===== config.mk =====
export PLATFORM = ihp-sg13g2
export DESIGN_NAME = tick_scheduler_flat
export DESIGN_NICKNAME = d
export VERILOG_FILES = /design/src/rtl/tick_scheduler_if.sv /design/src/rtl/tick_scheduler.sv /design/src/flat_wrapper.sv
export SDC_FILE = /design/constraint.sdc
export NUM_CORES = 1
export LEC_CHECK = 0
export ABC_AREA = 1
export BUFFER_PORTS_ARGS = -buffer_cell sg13g2_buf_2
export CORE_UTILIZATION = 50
export DETAILED_ROUTE_END_ITERATION = 6
export GPL_TIMING_DRIVEN = 0
export PLACE_DENSITY_LB_ADDON = 0.12
export SLEW_MARGIN = 20
export SYNTH_ARGS = -nofsm -noshare
export SYNTH_HDL_FRONTEND = slang
export SYNTH_SLANG_ARGS = --single-unit

===== constraint.sdc =====
create_clock -name clk -period 1.54 [get_ports clk]
set_input_delay 0.462 -clock clk [delete_from_list [all_inputs] [get_ports clk]]
set_output_delay 0.462 -clock clk [all_outputs]
set_load 0.01 [all_outputs]

===== src/rtl/tick_scheduler_if.sv =====
// tick_scheduler_if: request/grant bus between the requesters and the shared tick timer.
//   tick      : one-cycle divider pulse, counted only while a countdown runs
//   req       : per-requester request level, held until done
//   delay     : packed per-requester delays, requester i at [i*DW +: DW]
//   grant     : one-hot owner of the timer, zero when idle
//   done      : one-hot single-cycle completion pulse to the owner
//   busy      : high whenever grant is non-zero
//   remaining : current countdown value, zero when idle
interface tick_scheduler_if #(
    parameter int NREQ = 4,
    parameter int DW   = 8
);
    logic                 tick;
    logic [NREQ-1:0]      req;
    logic [NREQ*DW-1:0]   delay;
    logic [NREQ-1:0]      grant;
    logic [NREQ-1:0]      done;
    logic                 busy;
    logic [DW-1:0]        remaining;
    modport master (output tick, req, delay, input grant, done, busy, remaining);
    modport slave (input tick, req, delay, output grant, done, busy, remaining);
endinterface


===== src/rtl/tick_scheduler.sv =====
// tick_scheduler: round-robin sharing of one tick-driven countdown timer among NREQ requesters.
//   clk : rising-edge clock
//   rst : synchronous active-high reset, aborts any countdown without a done pulse
//   bus : tick_scheduler_if slave (tick/req/delay in, grant/done/busy/remaining out)
module tick_scheduler #(
    parameter int NREQ = 4,
    parameter int DW   = 8
) (
    input  logic             clk,
    input  logic             rst,
    tick_scheduler_if.slave  bus
);
    localparam int IW = $clog2(NREQ);
    typedef enum logic [1:0] {IDLE, COUNT, DONE} state_t;
    state_t          state_q, state_d;
    logic [IW-1:0]   ptr_q, ptr_d, own_q, own_d, win, idx, nxt;
    logic [DW-1:0]   cnt_q, cnt_d;
    logic [DW-1:0]   dly [NREQ];
    for (genvar g = 0; g < NREQ; g++) begin : g_dly
        assign dly[g] = bus.delay[g*DW +: DW];
    end
    // Scan from ptr downward in priority so the first set bit at or after ptr wins last.
    always_comb begin
        win = '0;
        idx = '0;
        for (int k = NREQ - 1; k >= 0; k--) begin
            idx = IW'((int'(ptr_q) + k) % NREQ);
            win = bus.req[idx] ? idx : win;
        end
    end
    assign nxt = (own_q == IW'(NREQ - 1)) ? '0 : own_q + 1'b1;
    always_ff @(posedge clk) begin
        if (rst) begin
            state_q <= IDLE;
            ptr_q   <= '0;
            own_q   <= '0;
            cnt_q   <= '0;
        end else begin
            state_q <= state_d;
            ptr_q   <= ptr_d;
            own_q   <= own_d;
            cnt_q   <= cnt_d;
        end
    end
    always_comb begin
        state_d = state_q;
        ptr_d   = ptr_q;
        own_d   = own_q;
        cnt_d   = cnt_q;
        case (state_q)
            IDLE: if (|bus.req) begin
                own_d   = win;
                cnt_d   = dly[win];
                state_d = COUNT;
            end
            COUNT: if (!bus.req[own_q]) begin
                cnt_d   = '0;
                ptr_d   = nxt;
                state_d = IDLE;
            end else if (cnt_q == '0) begin
                state_d = DONE;
            end else if (bus.tick) begin
                cnt_d = cnt_q - 1'b1;
            end
            DONE: begin
                ptr_d   = nxt;
                state_d = IDLE;
            end
            default: state_d = IDLE;
        endcase
    end
    // Outputs depend only on registered state, so nothing combinational reaches them from inputs.
    always_comb begin
        bus.grant     = (state_q != IDLE) ? NREQ'(1) << own_q : '0;
        bus.done      = (state_q == DONE) ? NREQ'(1) << own_q : '0;
        bus.busy      = state_q != IDLE;
        bus.remaining = cnt_q;
    end
endmodule


===== src/flat_wrapper.sv =====
// flat-port wrapper written by rule: the top's interface ports become plain ports
module tick_scheduler_flat 
#(
    parameter int NREQ = 4,
    parameter int DW   = 8
)
  (clk, rst, bus_tick, bus_req, bus_delay, bus_grant, bus_done, bus_busy, bus_remaining);
  tick_scheduler_if #(.NREQ(NREQ), .DW(DW)) bus_i ();
  input  logic clk;
  input  logic rst;
  input wire logic [$bits(bus_i.tick)-1:0] bus_tick;
  input wire logic [$bits(bus_i.req)-1:0] bus_req;
  input wire logic [$bits(bus_i.delay)-1:0] bus_delay;
  output wire logic [$bits(bus_i.grant)-1:0] bus_grant;
  output wire logic [$bits(bus_i.done)-1:0] bus_done;
  output wire logic [$bits(bus_i.busy)-1:0] bus_busy;
  output wire logic [$bits(bus_i.remaining)-1:0] bus_remaining;
  assign bus_i.tick = bus_tick;
  assign bus_i.req = bus_req;
  assign bus_i.delay = bus_delay;
  assign bus_grant = bus_i.grant;
  assign bus_done = bus_i.done;
  assign bus_busy = bus_i.busy;
  assign bus_remaining = bus_i.remaining;
  tick_scheduler #(.NREQ(NREQ), .DW(DW)) u_core (.clk(clk), .rst(rst), .bus(bus_i));
endmodule

Yosys cells after proc, flatten, opt, wreduce, memory -nomap -nowiden
Cells that the tools add are included.
Cells by class
  add/sub/neg operators: 5
  $mul: 0
  div/mod/pow operators: 0
  magnitude comparators: 6
  equal/unequal tests: 8
  shift-type cells: 1
  multiplexer cells: 31
  bitwise operators: 1
  reductions and logical operators: 10
Operators by type and width (number)
  8-bit 2-to-1 mux: 6
  2-bit 2-to-1 mux: 9
  8-bit binary-select mux with 2-bit select: 1
  8-bit case mux with 2 select lines: 1
  2-bit by 3-bit < comparator with 1-bit output, second input constant: 5
  1-bit binary-select mux with 2-bit select: 5
  3-bit != test, second input constant: 3
  8-bit zero test: 1
  4-bit 2-to-1 mux: 2
  2-bit case mux with 2 select lines: 2
  8-bit by 1-bit subtractor with 8-bit output, second input constant: 1
  2-bit AND reduction: 3
  2-bit nonzero test: 3
  1-bit 2-to-1 mux: 5
  2-bit by 1-bit adder with 2-bit output, second input constant: 2
  2-bit adder, second input constant: 2
  2-bit == test, second input constant: 2
  4-bit AND reduction: 1
  4-bit OR reduction: 1
  1-bit by 2-bit << shifter with 4-bit output, first input constant: 1
  3-bit >= comparator, second input constant: 1
  2-bit inverter with 3-bit output: 1
  2-bit by 1-bit == test with 1-bit output, second input constant: 1
  2-bit zero test: 1
  2 further kinds: 2
Word-level totals
  register bits: 14
  bits in latches: 0
  RAM bits: 0
  memory bits (read-only): 0
  bits of input ports: 39
  output and inout bits: 17
  logic and storage cells: 66
  memories kept: 0

Logic depth before layout (Yosys ltp)
Gate-level depths: netlist (run 1).
  depth in word-level cells: 13
  gate-level depth with buffers: 16
  gate-level depth less buffers: 14

Worst setup path after synthesis (run 1)
OpenSTA, ideal clock, no wires.
  path type: input -> register
  from: input port bus_req[2]
  to: register u_core.cnt_q[2], in the netlist u_core.bus.remaining[2]
  setup time: 0.124 ns
  arrival time: 1.326 ns
  required time: 1.416 ns
  slack: 0.091 ns
  stages: 15
  cells stage by stage: inv_1 > nand2_1 > nand2_2 > nor2_1 > nor2_2 > nand2_1 > nand2_1 > nand2_2 > nand2_2 > buf_8 > nand2_2 > nand3_1 > nand2_1 > nand2_1 > a21oi_1
Between the ends
  word-level cells in the longest chain between the ends: 12
Ends and longest elaborated chain
  start, declared: line flat_wrapper.sv:12  | input wire logic [$bits(bus_i.req)-1:0] bus_req;
  1-bit binary-select mux with 2-bit select: line tick_scheduler.sv:28  | win = bus.req[idx] ? idx : win;
  1-bit 2-to-1 mux (not written as such): line tick_scheduler.sv:28
  2-bit 2-to-1 mux (4 in series): line tick_scheduler.sv:28
  2-bit inverter with 3-bit output (not written as such): line tick_scheduler.sv:53  | cnt_d = dly[win];
  8-bit binary-select mux with 2-bit select: line tick_scheduler.sv:53
  8-bit 2-to-1 mux (not written as such) (2 in series): line tick_scheduler.sv:53
  8-bit 2-to-1 mux: line tick_scheduler.sv:51  | IDLE: if (|bus.req) begin
  8-bit case mux with 2 select lines: line tick_scheduler.sv:50  | case (state_q)
  end signal, assigned: line tick_scheduler.sv:42  | cnt_q <= cnt_d;
  end, declared: line tick_scheduler.sv:17  | logic [DW-1:0] cnt_q, cnt_d;
Parallel ways exist; a longest one is shown, timed or not. The select of a mux whose other input is x is not followed.
A chain may end at the register's enable or synchronous reset.

Worst setup path in the final report (run 1)
  from: input port bus_req[2]
  to: register u_core.cnt_q[6], in the netlist u_core.bus.remaining[6]
The elaborated chain is that of the path after synthesis.

==> results_dict.tcl, run 1 <==
set metrics [dict create \
    cts_hold_buf 0 \
    insertion_delay_ns 0.18 \
    grt_pass1_vias 1779 \
    reg2reg_to "u_core.bus.remaining[6]$_SDFFE_PP0P_" \
    synth_area_per_cell_um2 10.7 \
    finalNetCount 377 \
    reg2regPathDepth 14 \
    grt_max_degree 9 \
    tightest_slew_ns 0.210 \
    io_buffers 55 \
    synth.distinct_cells 27 \
    final_hold_viol_count 0 \
    synth_cells 243 \
    grt_antenna_before_repair 0 \
    via_count 1726 \
    tns_ns 0 \
    powerDensity_mw_per_mm2 740 \
    die_area_mm2 0.0115 \
    finalWirelength_um 6410 \
    cts-buffers-inserted 3 \
    crit_chain "buf_2 > nand2_1 > nand2_1 > inv_1 > nor2_2 > nor2_1 > nand2_1 > nand2_2 > nand2_2 > buf_8 > buf_8 > nand2_1 > nand3_1 > nand3_1 > a21oi_1" \
    dp_hpwl_um 4870 \
    clockRootBuffer "buf_4" \
    io_pins 56 \
    initial_core_util_pct 53.3 \
    drtIter0Drc 60 \
    die_h_um 107 \
    die-width_um 107 \
    yosysTopAreaCell "dfrbpq_1" \
    cpMostUsedCell "nand2_1" \
    clkSinkCount 14 \
    area_growth_pct 40.2 \
    fmax_mhz 686 \
    synth-main-ff-cell "dfrbpq_1" \
    ys_ff_latch 14 \
    synth.top_cell.area_share_pct 26.5 \
    grt.total_usage_pct 7.59 \
    cp-endpoint "u_core.bus.remaining[6]$_SDFFE_PP0P_" \
    slew_headroom_pct 91.6 \
    first_pass_iters 4 \
    drv_fanout 0 \
    setup_viol 0 \
    reg2reg_from "u_core.ptr_q[0]$_SDFFE_PP0P_" \
    grt_first_pass_wirelength_um 10100 \
    cts_tree "built" \
    via_per_inst 5.14 \
    p_leak_nw 99.1 \
    antenna_left 0 \
    drv_slew 0 \
    arrival_ns 1.51 \
    layout.cells.non_filler 336 \
    peakVddDrop_v 0.00679 \
    cp_data_required_time_ns 1.59 \
    tap_cells 0 \
    synth_area_leaders "dfrbpq_1, nand3_1, nand2_1" \
    clkTransAtPathRegs_ns 0.05 \
    cts_max_path_buffers 2 \
    slowest_stage "nand3_1" \
    synth_commonest_cells "nand2_1, nand3_1, inv_1, a21oi_1, nor2_1" \
    core-area_mm2 0.00487 \
    cp_slowest_stage_delay_ns 0.11 \
    ff2ff_setup_slack_ns 0.10 \
    drc 0 \
    wl_per_cell_um 19.1 \
    cts.htree.levels 1 \
    min_period_over_period_pct 94.7 \
    cp_max_fo 8 \
    synth_most_common_cell "nand2_1" \
    post-place-cells 321 \
    outcome "complete, no violations" \
    seq_area_frac_synth_pct 26.5 \
    nFillCells 258 \
    worstHoldStart "u_core.bus.remaining[6]$_SDFFE_PP0P_" \
    antennaDiodeCount 0 \
    min_period_ns 1.46 \
    gp_congestion 0.590 \
    fin_skew_ns 0.00145 \
    hold_class "reg2reg" \
    syn_area_mm2 0.00259 \
    drive_gt1_share_pct 35.1 \
    cp-start-kind "primary input" \
    cap_violations 0 \
    path_class "in2reg" \
    crit_path_start "bus_req[2]" \
    endpoint_kind "flip-flop" \
    rows 18 \
    overflow 0 \
    yosys_warnings 1 \
]
sequential cells by signal (all words and copies together), names as in the netlist:
register	cells
u_core.bus.remaining	8
u_core.own_q	2
u_core.ptr_q	2
u_core.state_q	2
per-layer routing:
layer / wire, µm / global-route usage (%)
Metal2: 3560 / 18.7
Metal3: 2800 / 12.4
Metal5: 0 / 0
Metal4: 46 / 0
where the power goes:
part	switching, mW	internal (mW)	total [mW]
combinational	0.924	0.830	1.75
clock	0.0777	0.0721	0.150
sequential	0.0908	0.696	0.787
total	1.09	1.60	2.69
per-stage QoR:
step                setup slack, ns  utilization, %  instance area [µm²]  power, mW  hold slack, ns
CTS                          0.0116            69.8                 3400       2.42           0.359
finish                       0.0812            74.7                 3630       2.69           0.364
floorplan                    0.0907               -                 2690       1.76           0.345
global route                -0.0118            74.7                 3630       2.90           0.385
detailed placement           -0.395            67.0                 3260       2.17           0.344
global placement             -0.177            65.5                 3190       2.10           0.339
final cells by class:
cell class | instances | area, µm² | share of cell area [%]
multi-input cells | 180 | 1640 | 45.1
plain buffers | 6 | 102 | 2.80
clock buffers | 3 | 43.5 | 1.20
flip-flops and latches | 14 | 693 | 19.1
inverters | 41 | 245 | 6.74
repair buffers | 78 | 809 | 22.3
tie cells | 14 | 102 | 2.80
worst min-delay path by stage:
stage                                                       to  slack, ns  cells past startpoint
after floorplan           u_core.bus.remaining[2]$_SDFFE_PP0P_       0.34                      2
after global placement    u_core.bus.remaining[2]$_SDFFE_PP0P_       0.34                      2
after detailed placement  u_core.bus.remaining[2]$_SDFFE_PP0P_       0.34                      2
after CTS                 u_core.bus.remaining[2]$_SDFFE_PP0P_       0.36                      2
after global routing      u_core.bus.remaining[0]$_SDFFE_PP0P_       0.39                      2
final                     u_core.bus.remaining[6]$_SDFFE_PP0P_       0.36                      2
placed cells by master, fill, tap and decap left out, drive strengths merged:
master / instances
a22oi: 1
nor4: 1
o21ai: 13
nor2b: 2
nor3: 4
nand2b: 9
or2: 1
xor2: 1
nand2: 55
tiehi: 14
dfrbpq: 14
nand3: 41
buf: 87
nor2: 26
xnor2: 2
nand4: 1
a21oi: 23
inv: 41
kinds of logic (layout without fill, tap and decap cells):
| group | Yosys count | after routing | share of synthesized area [%] |
|---|---|---|---|
| AND/OR/NAND/NOR | 140 | 140 | 45.7 |
| AO/OA/AOI/OAI | 37 | 37 | 13.2 |
| flip-flops | 14 | 14 | 26.5 |
| buffers and inverters | 48 | 128 | 12.7 |
| other | 1 | 14 | 0.280 |
| XOR/XNOR | 3 | 3 | 1.68 |
critical path, delay by kind of cell:
kind | cells | cell delay [ns]
compound gates | 1 | 0.10
buf+inv | 4 | 0.28
simple gates | 10 | 0.67
timing repair:
action / CTS / global route
endpoints found under the setup margin: 10 / 8
setup buffers: 6 / 8
gates resized for setup: 15 / 37
pin swaps: 5 / 15
Note: power is estimated with default switching activity, not from simulation.
==> run 2: changes to the inputs <==
Settings changed: CORE_ASPECT_RATIO from default to 1.25.
==> results_dict.tcl, run 2 (synthesized netlist as in run 1, its figures left out) <==
set metrics [dict create \
    outcome "complete, no violations" \
    crit_path_start "bus_req[0]" \
    finalWirelength_um 6370 \
    core-area_mm2 0.00483 \
    cp-endpoint "u_core.bus.remaining[5]$_SDFFE_PP0P_" \
    grt.total_usage_pct 7.41 \
    final_hold_viol_count 0 \
    path_class "in2reg" \
    wl_per_cell_um 19.2 \
    min_period_over_period_pct 95.4 \
    arrival_ns 1.53 \
    powerDensity_mw_per_mm2 741 \
    post-place-cells 321 \
    dp_hpwl_um 5010 \
    tap_cells 0 \
    antennaDiodeCount 0 \
    grt_antenna_before_repair 0 \
    layout_common_cells "buf_2, nand3_1, inv_1, nand2_1, a21oi_1" \
    reg2reg_from "u_core.ptr_q[0]$_SDFFE_PP0P_" \
    cp-start-kind "primary input" \
    gp_congestion 0.564 \
    initial_core_util_pct 53.7 \
    drv_fanout 0 \
    cap_violations 0 \
    endpoint_kind "flip-flop" \
    slew_headroom_pct 91.4 \
    hold_class "reg2reg" \
    setup_viol 0 \
    cts_max_path_buffers 2 \
    final_common_cell "buf_2" \
    rows 20 \
    clockRootBuffer "buf_4" \
    drv_slew 0 \
    die-width_um 99.4 \
    min_period_ns 1.47 \
    overflow 0 \
    p_leak_nw 102 \
    clkTransAtPathRegs_ns 0.05 \
    io_buffers 55 \
    drc 0 \
    via_per_inst 5.29 \
    cp_data_required_time_ns 1.60 \
    fmax_mhz 681 \
    tightest_slew_ns 0.216 \
    via_count 1756 \
    fin_skew_ns 0.00200 \
    cts_tree "built" \
    peakVddDrop_v 0.0101 \
    drtIter0Drc 124 \
    cts.htree.levels 1 \
    largest_reg_flops 8 \
    cp_max_fo 8 \
    first_pass_iters 4 \
    postLayoutCellArea_mm2 0.00358 \
    cts_hold_buf 0 \
    reg2regPathDepth 14 \
    reg2reg_to "u_core.bus.remaining[5]$_SDFFE_PP0P_" \
    nFillCells 255 \
    layout.cells.non_filler 332 \
    grt_first_pass_wirelength_um 9780 \
    area_growth_pct 38.1 \
    placed_cell_area_mm2 0.00326 \
    die_h_um 116 \
    grt_max_degree 9 \
    ff2ff_setup_slack_ns 0.09 \
    grt_pass1_vias 1675 \
    drive_gt1_share_pct 33.7 \
    finalNetCount 373 \
    finalPower_mw 2.66 \
    insertion_delay_ns 0.18 \
    die_area_mm2 0.0115 \
    clkSinkCount 14 \
    antenna_left 0 \
    cts-buffers-inserted 3 \
    io_pins 56 \
]
run 2: metrics by stage:
stage                     setup WS [ns]  hold slack (ns)  util [%]  setup TNS, ns
after floorplan                  0.0907            0.345         -              0
after global placement           -0.191            0.339      66.0          -1.04
after detailed placement         -0.404            0.349      67.5          -2.90
after CTS                       0.00288            0.367      70.0              0
after global routing            -0.0231            0.398      74.2        -0.0812
final                            0.0715            0.374      74.2              0
run 2: what timing repair did:
action,4_1_cts,5_1_grt
setup endpoints to repair,10,8
gates cloned,0,0
resized for setup,14,33
setup buffers,5,4
pin swaps,2,12
run 2: power breakdown:
part	internal [mW]	total (mW)	switching (mW)
registers	0.695	0.796	0.100
logic	0.794	1.71	0.918
clock network	0.0720	0.147	0.0751
run 2: layout make-up:
class	instances	area, µm²	share of cell area [%]
tie cells	14	102	2.84
flip-flops and latches	14	691	19.3
plain buffers	6	102	2.84
clock buffers	3	43.5	1.22
repair buffers	74	764	21.3
inverters	41	238	6.64
multi-input cells	180	1640	45.8
run 2: worst min path at each step:
stage | from | endpoint | slack, ns | depth (start not counted)
3_3_place_gp | u_core.bus.remaining[2]$_SDFFE_PP0P_ | u_core.bus.remaining[2]$_SDFFE_PP0P_ | 0.34 | 2
4_1_cts | u_core.bus.remaining[7]$_SDFFE_PP0P_ | u_core.bus.remaining[7]$_SDFFE_PP0P_ | 0.37 | 2
6_report | u_core.bus.remaining[6]$_SDFFE_PP0P_ | u_core.bus.remaining[6]$_SDFFE_PP0P_ | 0.37 | 2
3_5_place_dp | u_core.bus.remaining[7]$_SDFFE_PP0P_ | u_core.bus.remaining[7]$_SDFFE_PP0P_ | 0.35 | 2
2_1_floorplan | u_core.bus.remaining[2]$_SDFFE_PP0P_ | u_core.bus.remaining[2]$_SDFFE_PP0P_ | 0.34 | 2
5_1_grt | u_core.bus.remaining[3]$_SDFFE_PP0P_ | u_core.bus.remaining[3]$_SDFFE_PP0P_ | 0.40 | 2
run 2: metal layers:
layer   track usage, %  vias to the layer above  share of wire (%)  wire [µm]
Metal4          0.0406                        2                3.7        234
Metal3            10.4                       50                 38       2440
Metal5               0                        -               0.16         10
Metal1               -                      950                  -          -
Metal2            20.1                      754                 58       3680
run 2: critical path, stage by stage:
cell and delay [ns]:
buf_2 0.07, inv_1 0.05, nand2_1 0.04, nand2_2 0.06, nor2_2 0.08, nor2_2 0.05
nand2_1 0.03, nand2_1 0.05, nand2_2 0.07, nand2_2 0.08, buf_8 0.09, buf_8 0.08
nand2_2 0.03, nand3_1 0.09, nand2_2 0.05, nand2_2 0.06, a21oi_2 0.06
